$ cat config.mk
export PLATFORM = ihp-sg13g2
export DESIGN_NAME = wb_dec_n
export DESIGN_NICKNAME = d
export VERILOG_FILES = /design/src/rtl/wb_dec_n_pkg.sv /design/src/rtl/wb_dec_n_match.sv /design/src/rtl/wb_dec_n.sv
export SDC_FILE = /design/constraint.sdc
export NUM_CORES = 1
export LEC_CHECK = 0
export ABC_AREA = 0
export BUFFER_PORTS_ARGS = -buffer_cell sg13g2_buf_2
export CORE_UTILIZATION = 47
export DETAILED_ROUTE_END_ITERATION = 8
export GPL_TIMING_DRIVEN = 0
export PLACE_DENSITY = 0.92
export SLEW_MARGIN = 0
export SYNTH_ARGS = -nofsm -noshare
export SYNTH_HDL_FRONTEND = slang
export SYNTH_SLANG_ARGS = --single-unit
$ cat constraint.sdc
create_clock -name clk_i -period 1.3 [get_ports clk_i]
set_input_delay 0.26 -clock clk_i [delete_from_list [all_inputs] [get_ports clk_i]]
set_output_delay 0.26 -clock clk_i [all_outputs]
set_load 0.02 [all_outputs]
$ cat src/rtl/wb_dec_n_pkg.sv
// Shared types and default memory map for the Wishbone address decoder.
// Slot order: 0 = ROM, 1 = RAM, 2 = PERIPH, 3 = SDRAM.
package wb_dec_n_pkg;

  typedef enum logic [1:0] {
    ST_IDLE = 2'd0,
    ST_BUSY = 2'd1,
    ST_DONE = 2'd2,
    ST_ERR  = 2'd3
  } state_e;

  localparam int DEF_SLAVES = 4;
  localparam int DEF_ADR_W  = 30;

  // Word-address windows; the mask keeps the bits above each region size.
  localparam logic [DEF_ADR_W-1:0] ROM_BASE    = 30'h0000_0000;
  localparam logic [DEF_ADR_W-1:0] ROM_MASK    = 30'h3FFF_FC00;
  localparam logic [DEF_ADR_W-1:0] RAM_BASE    = 30'h0000_0400;
  localparam logic [DEF_ADR_W-1:0] RAM_MASK    = 30'h3FFF_FC00;
  localparam logic [DEF_ADR_W-1:0] PERIPH_BASE = 30'h0000_0800;
  localparam logic [DEF_ADR_W-1:0] PERIPH_MASK = 30'h3FFF_F800;
  localparam logic [DEF_ADR_W-1:0] SDRAM_BASE  = 30'h0000_8000;
  localparam logic [DEF_ADR_W-1:0] SDRAM_MASK  = 30'h3FFF_8000;

  localparam logic [DEF_SLAVES*DEF_ADR_W-1:0] DEF_BASE =
    {SDRAM_BASE, PERIPH_BASE, RAM_BASE, ROM_BASE};
  localparam logic [DEF_SLAVES*DEF_ADR_W-1:0] DEF_MASK =
    {SDRAM_MASK, PERIPH_MASK, RAM_MASK, ROM_MASK};

  // Bits needed to hold values 0 .. value-1.
  function automatic int clog2(input int value);
    int res;
    res = 0;
    for (int v = value - 1; v > 0; v = v >> 1) begin
      res++;
    end
    return res;
  endfunction

endpackage

$ cat src/rtl/wb_dec_n_match.sv
// Combinational priority address matcher: one-hot select of the lowest
// matching slot, plus a hit flag.
module wb_dec_n_match #(
  parameter int                          SLAVES = 4,
  parameter int                          ADR_W  = 30,
  parameter logic [SLAVES*ADR_W-1:0]     BASE   = '0,
  parameter logic [SLAVES*ADR_W-1:0]     MASK   = '0
) (
  input  logic [ADR_W-1:0]  adr_i,
  output logic [SLAVES-1:0] sel_o,
  output logic              hit_o
);

  // Scan from the top so the lowest matching index overwrites the rest.
  always_comb begin
    sel_o = '0;
    for (int i = SLAVES - 1; i >= 0; i--) begin
      if (((adr_i ^ BASE[i*ADR_W +: ADR_W]) & MASK[i*ADR_W +: ADR_W]) == '0) begin
        sel_o    = '0;
        sel_o[i] = 1'b1;
      end
    end
  end

  assign hit_o = |sel_o;

endmodule

$ cat src/rtl/wb_dec_n.sv
// Wishbone classic decoder/router: one master to SLAVES slaves, with
// registered select and bus-error termination for unmapped or silent slaves.
module wb_dec_n
  import wb_dec_n_pkg::*;
#(
  parameter int                      SLAVES  = 4,
  parameter int                      ADR_W   = 30,
  parameter logic [SLAVES*ADR_W-1:0] BASE    = DEF_BASE,
  parameter logic [SLAVES*ADR_W-1:0] MASK    = DEF_MASK,
  parameter int                      TIMEOUT = 255,
  parameter logic [31:0]             ERR_DAT = 32'hFFFF_FFFF
) (
  input  logic                 clk_i,
  input  logic                 rst_i,
  input  logic                 cyc_i,
  input  logic                 stb_i,
  input  logic [ADR_W-1:0]     adr_i,
  output logic                 ack_o,
  output logic                 err_o,
  output logic [31:0]          dat_o,
  output logic [SLAVES-1:0]    slv_stb_o,
  input  logic [SLAVES-1:0]    slv_ack_i,
  input  logic [32*SLAVES-1:0] slv_dat_i
);

  localparam int               CNT_W   = clog2(TIMEOUT);
  localparam logic [CNT_W-1:0] CNT_MAX = CNT_W'(TIMEOUT - 1);

  state_e            state_q, state_d;
  logic [SLAVES-1:0] sel_q, sel_d;
  logic [CNT_W-1:0]  cnt_q, cnt_d;
  logic [31:0]       dat_q, dat_d;

  logic [SLAVES-1:0] match_sel;
  logic              match_hit;
  logic [31:0]       sel_dat;

  wb_dec_n_match #(
    .SLAVES (SLAVES),
    .ADR_W  (ADR_W),
    .BASE   (BASE),
    .MASK   (MASK)
  ) u_match (
    .adr_i  (adr_i),
    .sel_o  (match_sel),
    .hit_o  (match_hit)
  );

  // sel_q is one-hot, so an AND-OR mux picks the selected slave's data.
  always_comb begin
    sel_dat = '0;
    for (int i = 0; i < SLAVES; i++) begin
      if (sel_q[i]) sel_dat = sel_dat | slv_dat_i[i*32 +: 32];
    end
  end

  always_comb begin
    state_d = state_q;
    sel_d   = sel_q;
    cnt_d   = cnt_q;
    dat_d   = dat_q;
    unique case (state_q)
      ST_IDLE: begin
        if (cyc_i && stb_i) begin
          if (match_hit) begin
            sel_d   = match_sel;
            cnt_d   = '0;
            state_d = ST_BUSY;
          end else begin
            dat_d   = ERR_DAT;
            state_d = ST_ERR;
          end
        end
      end
      ST_BUSY: begin
        if (!cyc_i) begin
          state_d = ST_IDLE;
        end else begin
          cnt_d = cnt_q + CNT_W'(1);
          // Ack takes priority over a timeout landing in the same cycle.
          if (|(slv_ack_i & sel_q)) begin
            dat_d   = sel_dat;
            state_d = ST_DONE;
          end else if (cnt_q == CNT_MAX) begin
            dat_d   = ERR_DAT;
            state_d = ST_ERR;
          end
        end
      end
      default: state_d = ST_IDLE;
    endcase
  end

  always_ff @(posedge clk_i or negedge rst_i) begin
    if (!rst_i) begin
      state_q <= ST_IDLE;
      sel_q   <= '0;
      cnt_q   <= '0;
      dat_q   <= '0;
    end else begin
      state_q <= state_d;
      sel_q   <= sel_d;
      cnt_q   <= cnt_d;
      dat_q   <= dat_d;
    end
  end

  assign ack_o     = (state_q == ST_DONE);
  assign err_o     = (state_q == ST_ERR);
  assign dat_o     = dat_q;
  assign slv_stb_o = (state_q == ST_BUSY && cyc_i) ? sel_q : '0;

endmodule

==> run_results.csv, run 1 <==
group,metric,value,unit
sta,fmax,787,MHz
logic_synthesis,synth_top_area_cell,"dfrbpq_1",
logic_synthesis,avgSynthCellArea,14.5,um2
sta,tns,0,ps
floorplanning,coreArea,12200,um2
floorplanning,initial_core_util,47.9,%
route,drtIter0Drc,584,
cts,cts.path.max_buffers,2,
power_and_ir_drop,peakVddDrop,0.00602,V
logic_synthesis,synth.net_count,567,
sta,max-slew-margin-rel,90.2,%
sta,hold_viol,0,
sta,finalSetupViolCount,0,
min_path,hold_path.class,"in -> reg",
setup_path,critPathLaunchType,"flop",
route,wl,20900,um
route,drtAntennaViolNets,0,
logic_synthesis,synthFlopType,"dfrbpq_1",
cts,clock-sinks,46,
logic_synthesis,ys_warn_count,1,
placed_design,dp_hpwl,16400,um
sta,finalCriticalPeriod,1270,ps
logic_synthesis,synth_xor_area_share,0,%
setup_path,cp_data_arrival_time,1380,ps
grt,gr-total-overflow,0,
route,dr.pass1.iters,5,
power_and_ir_drop,power_density,386,nW/um2
logic_synthesis,synth.most_common_cell,"a22oi_1",
cts,cts_tree,"built",
setup_path,crit_required,1410,ps
cts,cts_root_buf,"buf_4",
logic_synthesis,synth_cell_type_count,28,
setup_path,path_common_cell,"buf_1",
min_path,whs_path_depth,3,
sta,drv_fanout,0,
grt,grt_pass1_vias,4007,
logic_synthesis,synthSimpleGateAreaFrac,15.1,%
cts,cts_buffers,9,
status,status,"complete, no violations",
finish,drive_gt1_share,40.1,%
finish,final_nets,836,
sta,setup_ws,29.9,ps
floorplanning,die_w,146,um
cts,clock_latency,230,ps
job,maxCapViolCount,0,
cts,cts_max_level,3,
setup_path,critPathMaxFanout,6,
logic_synthesis,synth-compound-area-share,34.5,%
route,via_per_inst,6.54,
finish,diodes,0,
logic_synthesis,ys_seq_area_share,38.7,%
floorplanning,dieArea,21400,um2
placed_design,port_buffers,193,
grt,grt_pass1_wl,29900,um
setup_path,cpPeakStageDelay,250,ps
logic_synthesis,synthMuxAreaShare,1.25,%
logic_synthesis,synth.top_cells.by_area,"dfrbpq_1 39%, a22oi_1 19%, a21o_1 8.5%",
setup_path,end_kind,"flop",
sta,maxSlewViolCount,0,
sta,rsz0062_at_grt,"true",
setup_path,ff2ff_path_depth,8,
logic_synthesis,synth_top_area_share,38.7,%
sta,fin_crit_sh,97.7,%
logic_synthesis,netlist_area,5830,um2
cts,cts.clk_slew.worst_paths,50,ps
logic_synthesis,ys_ff_latch,46,
logic_synthesis,synthTopCellsByCount,"100 x a22oi_1, 46 x dfrbpq_1, 41 x inv_1, 40 x and2_1, 39 x a21o_1",
sta,clock_skew,4.23,ps
floorplanning,taps,0,
setup_path,worstSetupPathType,"reg -> reg",
power_and_ir_drop,leakagePower,293,nW
floorplanning,rows,29,
grt,grt_max_degree,9,
grt,antenna_found_initial,0,
floorplanning,die_h,146,um
grt,grt_usage,12.5,%
finish,syn_to_final_growth,48.4,%
floorplanning,ios,204,
placed_design,gp_congestion,0.578,
sta,tightest_slew,246,ps
logic_synthesis,synth_cells,401,
setup_path,crit_chain,"and4_1 > nand4_1 > a21oi_2 > buf_8 > buf_1 > buf_1 > buf_1 > a21o_1",
setup_path,cp_slowest_cell,"dfrbpq_1",
logic_synthesis,synth_comb_area_leader,"compound AO/OA/AOI/OAI gates",
route,wire_per_inst,31.1,um
placed_design,dp_slack,-477,ps
route,num_vias,4380,
route,drc,0,
==> registers in the layout (all words and copies together), names as in the netlist <==
signal,flops
cnt_q,8
dat_o,32
sel_q,4
state_q,2
==> power by group <==
group          switching [mW]  internal, mW  total [mW]
combinational           0.327         0.395       0.722
clock                   0.336         0.260       0.596
sequential             0.0830          1.94        2.02
==> final timing paths <==
check	startpoint	end	slack (ps)
worst max-delay path	cnt_q[2]	dat_o[22]	30
worst min-delay path	adr_i[10]	sel_q[1]	210
worst max register to register	cnt_q[2]	dat_o[22]	30
worst min register to register	cnt_q[7]	cnt_q[7]	340
max in group asynchronous	rst_i	dat_o[13]	540
min in group asynchronous	rst_i	dat_o[9]	430
==> logic make-up after synthesis <==
| kind of cell | count (synthesis) |
|---|---|
| AO/OA/AOI/OAI | 183 |
| AND/OR/NAND/NOR | 91 |
| multiplexers | 4 |
| flip-flops | 46 |
| buffers and inverters | 77 |
==> through the flow <==
stage               total power [mW]  instances  util [%]  hold slack, ps  cell area (um2)
floorplan                       2.32        401         -             308             5830
global placement                2.58        594      62.4             323             7580
detailed placement              2.64        633      64.7             327             7860
CTS                             3.24        654      68.2             203             8300
global route                    3.46        670      71.1             201             8650
finish                          3.34        670      71.1             214             8650
==> area by class of cell <==
type                    count  area [um2]
plain buffers              35         515
clock buffers               9         131
clock inverters             2        10.9
fillers                   585        3510
inverters                  41         225
multi-input cells         278        2980
flip-flops and latches     46        2260
repair buffers            259        2530
==> critical path: cells and delay by family, from the launching register on <==
| kind | cells | cell delay, ps |
|---|---|---|
| AO/OA/AOI/OAI | 2 | 220 |
| buffers and inverters | 4 | 300 |
| flip-flops | 1 | 250 |
| AND/OR/NAND/NOR | 2 | 380 |
==> cell usage in the layout, fill, tap and decap left out, drive strengths merged, types with 2 or more instances in the layout <==
cell type / synthesis / final
buf: 36 / 303
a22oi: 100 / 100
dfrbpq: 46 / 46
inv: 41 / 43
and2: 40 / 40
a21o: 39 / 39
a21oi: 37 / 37
nor2: 11 / 11
nand4: 7 / 7
nand2: 5 / 5
o21ai: 5 / 5
nor3: 5 / 5
nor2b: 5 / 5
nand3: 4 / 4
mux2: 4 / 4
and3: 3 / 3
nand2b: 3 / 3
nor4: 3 / 3
a221oi: 2 / 2
and4: 2 / 2
==> timing repair <==
| item | 4_1_cts | 5_1_grt |
|---|---|---|
| hold buffers | 0 | 0 |
| gates resized for setup | 49 | 33 |
| endpoints found under the setup margin | 39 | 36 |
| pin swaps | 3 | 11 |
| setup buffers | 10 | 18 |
==> metal layers <==
layer | up-vias | part of all wire (%) | GRT usage [%] | wire length (um)
Metal1 | 2060 | - | - | -
Metal3 | 282 | 41 | 17.6 | 8480
Metal4 | 7 | 7.8 | 0.626 | 1630
Metal5 | - | 0.19 | 0 | 39
Metal2 | 2031 | 51 | 33.9 | 10700
Note: power is estimated with default switching activity, not from simulation.
==> inputs of run 2 (changes only) <==
--- a/config.mk
+++ b/config.mk
@@ -5,12 +5,13 @@
 export SDC_FILE = /design/constraint.sdc
 export NUM_CORES = 1
 export LEC_CHECK = 0
-export ABC_AREA = 0
+export ABC_AREA = 1
 export BUFFER_PORTS_ARGS = -buffer_cell sg13g2_buf_2
-export CORE_UTILIZATION = 47
+export CORE_UTILIZATION = 52
 export DETAILED_ROUTE_END_ITERATION = 8
+export GPL_ROUTABILITY_DRIVEN = 0
 export GPL_TIMING_DRIVEN = 0
-export PLACE_DENSITY = 0.92
+export PLACE_DENSITY = 0.95
 export SLEW_MARGIN = 0
 export SYNTH_ARGS = -nofsm -noshare
 export SYNTH_HDL_FRONTEND = slang
==> constraint.sdc (replaced) <==
create_clock -name clk_i -period 1.6 [get_ports clk_i]
set_input_delay 0.32 -clock clk_i [delete_from_list [all_inputs] [get_ports clk_i]]
set_output_delay 0.32 -clock clk_i [all_outputs]
set_load 0.02 [all_outputs]
==> run 2 against run 1 <==
  * Die area is 1.5% lower
  * Sequential share of layout area is 0.35 points lower
  * Cell area is 1.4% higher
  * Critical path type unchanged
  * Largest power group unchanged
  * Highest routed layer unchanged
==> run_results.csv, run 2 <==
group,metric,value,unit
setup_path,crit_chain,"inv_2 > nor2_2 > buf_1 > buf_1 > buf_1 > buf_1 > buf_1 > buf_1 > buf_1 > buf_1 > buf_1 > buf_1 > buf_1 > buf_1 > nand2_1 > nor2_1 > nand3_1 > nand2_1",
logic_synthesis,avgSynthCellArea,11.8,um2
status,status,"complete, no violations",
sta,maxSlewViolCount,0,
power_and_ir_drop,swShare,33.3,%
sta,tns,0,ps
cts,clock_latency,230,ps
grt,grt_util_metal3,17.9,%
finish,layout_common_cells,"204 x buf_2, 140 x nand2_1, 83 x inv_1, 62 x nand2_2, 59 x buf_1",
cts,cts.clk_slew.worst_paths,50,ps
finish,diodes,0,
placed_design,dp_slack,-334,ps
finish,seq_area,2260,um2
cts,cts.path.max_buffers,2,
logic_synthesis,synth.top_cells.by_area,"dfrbpq_1 36%, nand2_1 16%, nand2_2 11%",
finish,multi_input_area,3280,um2
grt,grt_pass1_wl,29800,um
setup_path,timing.rr.start,"state_q[0]",
setup_path,end_kind,"flop",
route,drtAntennaViolNets,0,
setup_path,crit_buf_inv,13,
logic_synthesis,ys_ff_latch,46,
route,num_vias,4668,
cts,cts_root_buf,"buf_4",
job,maxCapViolCount,0,
placed_design,port_buffers,193,
setup_path,critPathLaunchType,"flop",
setup_path,timing.rr.end,"cnt_q[6]",
min_path,hold_path.class,"reg -> reg",
placed_design,place_area,8320,um2
logic_synthesis,synthTopCellsByCount,"140 x nand2_1, 81 x inv_1, 62 x nand2_2, 46 x dfrbpq_1, 44 x nand3_1",
min_path,hold_start,"dat_o[8]",
power_and_ir_drop,peakVddDrop,0.0109,V
route,wl_metal4,2260,um
finish,fin_util,75.4,%
sta,clock_skew,10.2,ps
sta,holdWs,290,ps
cts,cts_max_level,3,
floorplanning,dieArea,21100,um2
floorplanning,coreArea,11600,um2
cts,cts_hold_buffers,0,
grt,gr-total-overflow,0,
route,dr.pass1.iters,4,
route,wire_per_inst,26.4,um
setup_path,regToRegSetupSlack,40,ps
floorplanning,die_h,145,um
power_and_ir_drop,p_seq_share,47.2,%
route,drc,0,
power_and_ir_drop,internal-power,3.38,mW
route,via_per_inst,5.86,
logic_synthesis,synthFlopType,"dfrbpq_1",
grt,grt_usage,12.5,%
logic_synthesis,synth.most_common_cell,"nand2_1",
floorplanning,ios,204,
cts,cts_buffers,9,
logic_synthesis,ys_seq_area_share,35.7,%
finish,final_nets,962,
logic_synthesis,synth_cell_type_count,21,
sta,drv_fanout,0,
setup_path,worstSetupPathType,"reg -> reg",
sta,fin_crit_sh,97.8,%
sta,max-slew-margin-rel,89.4,%
min_path,whs_path_depth,2,
setup_path,crit_family,"buffers and inverters",
placed_design,dp_hpwl,17000,um
sta,fmax,639,MHz
finish,fillers,519,
power_and_ir_drop,clock_power_share,9.4,%
sta,tightest_slew,265,ps
placed_design,place_inst,763,
finish,design_area,8770,um2
finish,drive_gt1_share,38.6,%
setup_path,cp_slowest_cell,"dfrbpq_2",
route,wl,21000,um
logic_synthesis,netlist_area,6320,um2
route,wl_metal2,10400,um
floorplanning,taps,0,
setup_path,cpPeakStageDelay,220,ps
sta,finalSetupViolCount,0,
finish,final_cells,796,
route,drtIter0Drc,401,
grt,grt_pass1_vias,4289,
grt,grt_max_degree,9,
floorplanning,die_w,145,um
finish,syn_to_final_growth,38.9,%
power_and_ir_drop,switchingPower,1.68,mW
logic_synthesis,synth_top_area_share,35.7,%
power_and_ir_drop,p_comb_share,43.4,%
logic_synthesis,ys_warn_count,1,
min_path,holdPathEnd,"dat_o[8]",
sta,hold_viol,0,
grt,use_metal4,0.218,%
power_and_ir_drop,power,5.06,mW
power_and_ir_drop,leakagePower,247,nW
power_and_ir_drop,power_density,577,nW/um2
floorplanning,rows,28,
cts,clock-sinks,46,
setup_path,crit_required,1720,ps
sta,setup_ws,35.6,ps
setup_path,critPathMaxFanout,3,
setup_path,cp_data_arrival_time,1680,ps
sta,finalCriticalPeriod,1560,ps
logic_synthesis,synth_cells,535,
cts,cts_tree,"built",
logic_synthesis,synth_top_area_cell,"dfrbpq_1",
finish,layout_commonest_cell,"buf_2",
setup_path,path_common_cell,"buf_1",
route,route.metal3.wl,8290,um
finish,largest_register_ffs,32,
logic_synthesis,synth.net_count,701,
grt,grt_busiest_layer,"Metal2",
floorplanning,initial_core_util,54.3,%
setup_path,ff2ff_path_depth,18,
grt,antenna_found_initial,0,
grt,gr-usage-metal2,34.2,%
[run 2: cell count changes after synthesis, sizes merged, moves of 4 or more]
cell   before  now
a21oi      37    5
buf        36   31
a22oi     100    0
and2       40    3
mux2        4    0
nor2       11   34
inv        41   84
nand3       4   44
nand4       7   33
a21o       39    0
nand2       5  202
o21ai       5   36
[run 2: how the worst max path moves through the flow]
stage | from | endpoint | slack, ps | cells past startpoint
after floorplan | adr_i[19] | dat_o[0] | 350 | 13
after CTS | sel_q[0] | slv_stb_o[0] | 10 | 7
after global routing | state_q[0] | cnt_q[5] | -70 | 18
after global placement | adr_i[19] | dat_o[28] | 140 | 13
final | state_q[0] | cnt_q[6] | 40 | 18
after detailed placement | state_q[0] | dat_o[4] | -330 | 16
[run 2: layer usage]
layer | share of wire, % | vias to the layer above
Metal5 | 0.15 | -
Metal4 | 11 | 9
Metal3 | 39 | 342
Metal2 | 50 | 2088
Metal1 | - | 2229
[run 2: tightest hold or removal path: stages (launching register included)]
cell and delay [ps]:
dfrbpq_1 190, nand2_2 40, nand2_2 30
[run 2: cell type report]
cell class / count / area share (%)
sequential: 46 / 25.8
timing repair buffer: 252 / 26.3
multi-input combinational: 374 / 37.4
clock buffer: 9 / 1.49
clock inverter: 2 / 0.124
inverter: 84 / 5.32
buffer: 29 / 3.58
[run 2: cell families (layout without fill, tap and decap cells)]
family | after synthesis | count (layout) | synth area share [%]
AND/OR/NAND/NOR | 333 | 333 | 46.1
AO/OA/AOI/OAI | 41 | 41 | 5.89
flip-flops | 46 | 46 | 35.7
buffers and inverters | 115 | 376 | 12.4
[run 2: power by group through the flow]
stage | sequential [mW] | combinational, mW | clock (mW)
5_1_grt | 2.42 | 2.35 | 0.522
3_3_place_gp | 2.37 | 1.82 | 0
3_5_place_dp | 2.40 | 1.95 | 0
4_1_cts | 2.38 | 2.01 | 0.471
6_report | 2.39 | 2.19 | 0.476
2_1_floorplan | 2.58 | 0.965 | 0
[run 2: timing repair]
action / CTS / global route
pin swaps: 1 / 5
cloned: 0 / 0
setup endpoints to repair: 35 / 33
gates resized for setup: 24 / 15
endpoints found under the hold margin: 0 / 0
setup buffers: 4 / 20
==> inputs of run 3 (changes only) <==
--- a/config.mk
+++ b/config.mk
@@ -6,12 +6,12 @@
 export NUM_CORES = 1
 export LEC_CHECK = 0
 export ABC_AREA = 1
-export BUFFER_PORTS_ARGS = -buffer_cell sg13g2_buf_2
-export CORE_UTILIZATION = 52
+export CORE_UTILIZATION = 55
 export DETAILED_ROUTE_END_ITERATION = 8
+export DONT_BUFFER_PORTS = 1
 export GPL_ROUTABILITY_DRIVEN = 0
 export GPL_TIMING_DRIVEN = 0
-export PLACE_DENSITY = 0.95
+export PLACE_DENSITY = 0.81
 export SLEW_MARGIN = 0
 export SYNTH_ARGS = -nofsm -noshare
 export SYNTH_HDL_FRONTEND = slang
==> run 3 against run 2 <==
  * First-iteration DRC count decreased by 36%
  * Largest power group unchanged
  * Global-route usage decreased by 1.1 points
  * Core utilization decreased by 12 points
  * Sequential share of layout area increased by 7.2 points
  * Highest routed layer is now Metal4
==> run_results.csv, run 3 (synthesis results as in run 2) <==
group,metric,value,unit
grt,gr-total-overflow,0,
finish,fillers,627,
cts,cts_root_buf,"buf_4",
power_and_ir_drop,peakVddDrop,0.0156,V
grt,grt_util_metal3,17.9,%
setup_path,worstSetupPathType,"reg -> reg",
finish,diodes,0,
cts,clock_latency,230,ps
route,wl,17300,um
power_and_ir_drop,power_density,658,nW/um2
floorplanning,taps,0,
cts,cts.path.max_buffers,2,
sta,rsz0062_at_grt,"false",
finish,seq_area,2260,um2
sta,tightest_slew,249,ps
route,drtIter0Drc,255,
grt,grt_pass1_wl,25500,um
setup_path,cp_slowest_cell,"dfrbpq_2",
route,drc,0,
sta,fmax,655,MHz
setup_path,critPathMaxFanout,8,
finish,syn_to_final_growth,8.53,%
route,via_per_inst,6.15,
floorplanning,die_w,142,um
setup_path,cp_data_arrival_time,1640,ps
min_path,hold_path.class,"in -> async",
placed_design,dp_hpwl,14300,um
finish,final_cells,583,
route,wl_metal2,8570,um
route,wire_per_inst,29.6,um
floorplanning,ios,204,
sta,drv_fanout,0,
route,num_vias,3587,
cts,cts.clk_slew.worst_paths,50,ps
finish,design_area,6860,um2
job,maxCapViolCount,0,
sta,max-slew-margin-rel,90.1,%
floorplanning,dieArea,20200,um2
placed_design,place_inst,562,
floorplanning,coreArea,10900,um2
finish,layout_common_cells,"140 x nand2_1, 83 x inv_1, 62 x nand2_2, 44 x nand3_1, 42 x dfrbpq_1",
finish,layout_commonest_cell,"nand2_1",
sta,maxSlewViolCount,0,
floorplanning,initial_core_util,58.1,%
cts,cts_tree,"built",
floorplanning,die_h,142,um
setup_path,crit_required,1720,ps
route,wl_metal4,977,um
sta,finalCriticalPeriod,1530,ps
sta,hold_viol,0,
grt,grt_busiest_layer,"Metal2",
route,drtAntennaViolNets,0,
status,status,"complete, no violations",
sta,fin_crit_sh,95.4,%
setup_path,critPathLaunchType,"flop",
sta,finalSetupViolCount,0,
setup_path,cpPeakStageDelay,200,ps
grt,antenna_found_initial,0,
finish,final_nets,749,
grt,gr-usage-metal2,28.9,%
grt,grt_usage,11.5,%
placed_design,port_buffers,0,
cts,cts_buffers,9,
placed_design,place_area,6510,um2
floorplanning,rows,27,
power_and_ir_drop,leakagePower,277,nW
finish,drive_gt1_share,19.7,%
route,dr.pass1.iters,4,
grt,use_metal4,0.392,%
setup_path,end_kind,"flop",
sta,clock_skew,6.06,ps
grt,grt_pass1_vias,3532,
setup_path,crit_chain,"inv_2 > nor2_2 > inv_4 > buf_4 > nor2_2 > inv_4 > nand2_2 > buf_8 > buf_8 > nor2b_2 > buf_8 > nand2_2 > buf_8 > buf_4 > nand2_2 > nand2_2",
cts,cts_max_level,3,
finish,largest_register_ffs,32,
finish,multi_input_area,3290,um2
cts,clock-sinks,46,
route,route.metal3.wl,7740,um
grt,grt_max_degree,47,
[run 3: changes by cell type in the layout (fill, tap and decap cells not counted)]
cell    delta
buf_1     -18
inv_2      -1
buf_4      -3
buf_8      -1
nor2_1     -3
inv_4      +1
buf_2    -191
nor2_2     +3
[run 3: through the flow]
stage,power [mW],setup TNS [ps],utilization (%),worst slack (ps),hold WS (ps)
finish,4.51,0,63.0,73.8,185
CTS,4.46,0,62.2,2.60,186
floorplan,3.55,0,-,347,277
global placement,3.80,0,58.1,120,295
global route,4.73,0,63.0,11.5,175
detailed placement,3.92,-9000,59.9,-348,311
[run 3: area by class of cell]
class,instances,area share [%]
multi-input cells,374,48.0
inverters,84,6.85
flip-flops and latches,46,33.0
clock inverters,2,0.159
plain buffers,29,4.47
repair buffers,39,5.61
clock buffers,9,1.91
[run 3: critical path: cells and delay by family, from the launching register on]
| kind | cells | cell delay, ps |
|---|---|---|
| buf+inv | 9 | 660 |
| flops | 1 | 200 |
| simple gates | 7 | 530 |
[run 3: worst paths after layout]
kind / end / slack [ps] / start / cells after the start
max in group asynchronous: dat_o[18] / 1370 / rst_i / 0
hold / removal: dat_o[27] / 180 / rst_i / 0
setup / recovery: dat_o[31] / 70 / state_q[0] / 16
setup reg to reg: dat_o[31] / 70 / state_q[0] / 16
hold reg to reg: cnt_q[7] / 320 / cnt_q[7] / 2
min in group clk_i: state_q[0] / 240 / cyc_i / 2
[run 3: report_power, final]
part / internal (mW) / total, mW / switching, mW
logic: 0.635 / 1.37 / 0.731
clock network: 0.211 / 0.470 / 0.259
registers: 2.17 / 2.68 / 0.501
total: 3.02 / 4.51 / 1.49
[run 3: metal layers]
layer	part of all wire, %	up-vias
Metal5	0	-
Metal2	50	1635
Metal4	5.7	0
Metal1	-	1806
Metal3	45	146
[run 3: repair_timing]
item / CTS / global route
pin swaps: 2 / 4
setup buffers: 7 / 5
resized for setup: 24 / 13
endpoints found under the setup margin: 35 / 32
hold buffers: 0 / 0
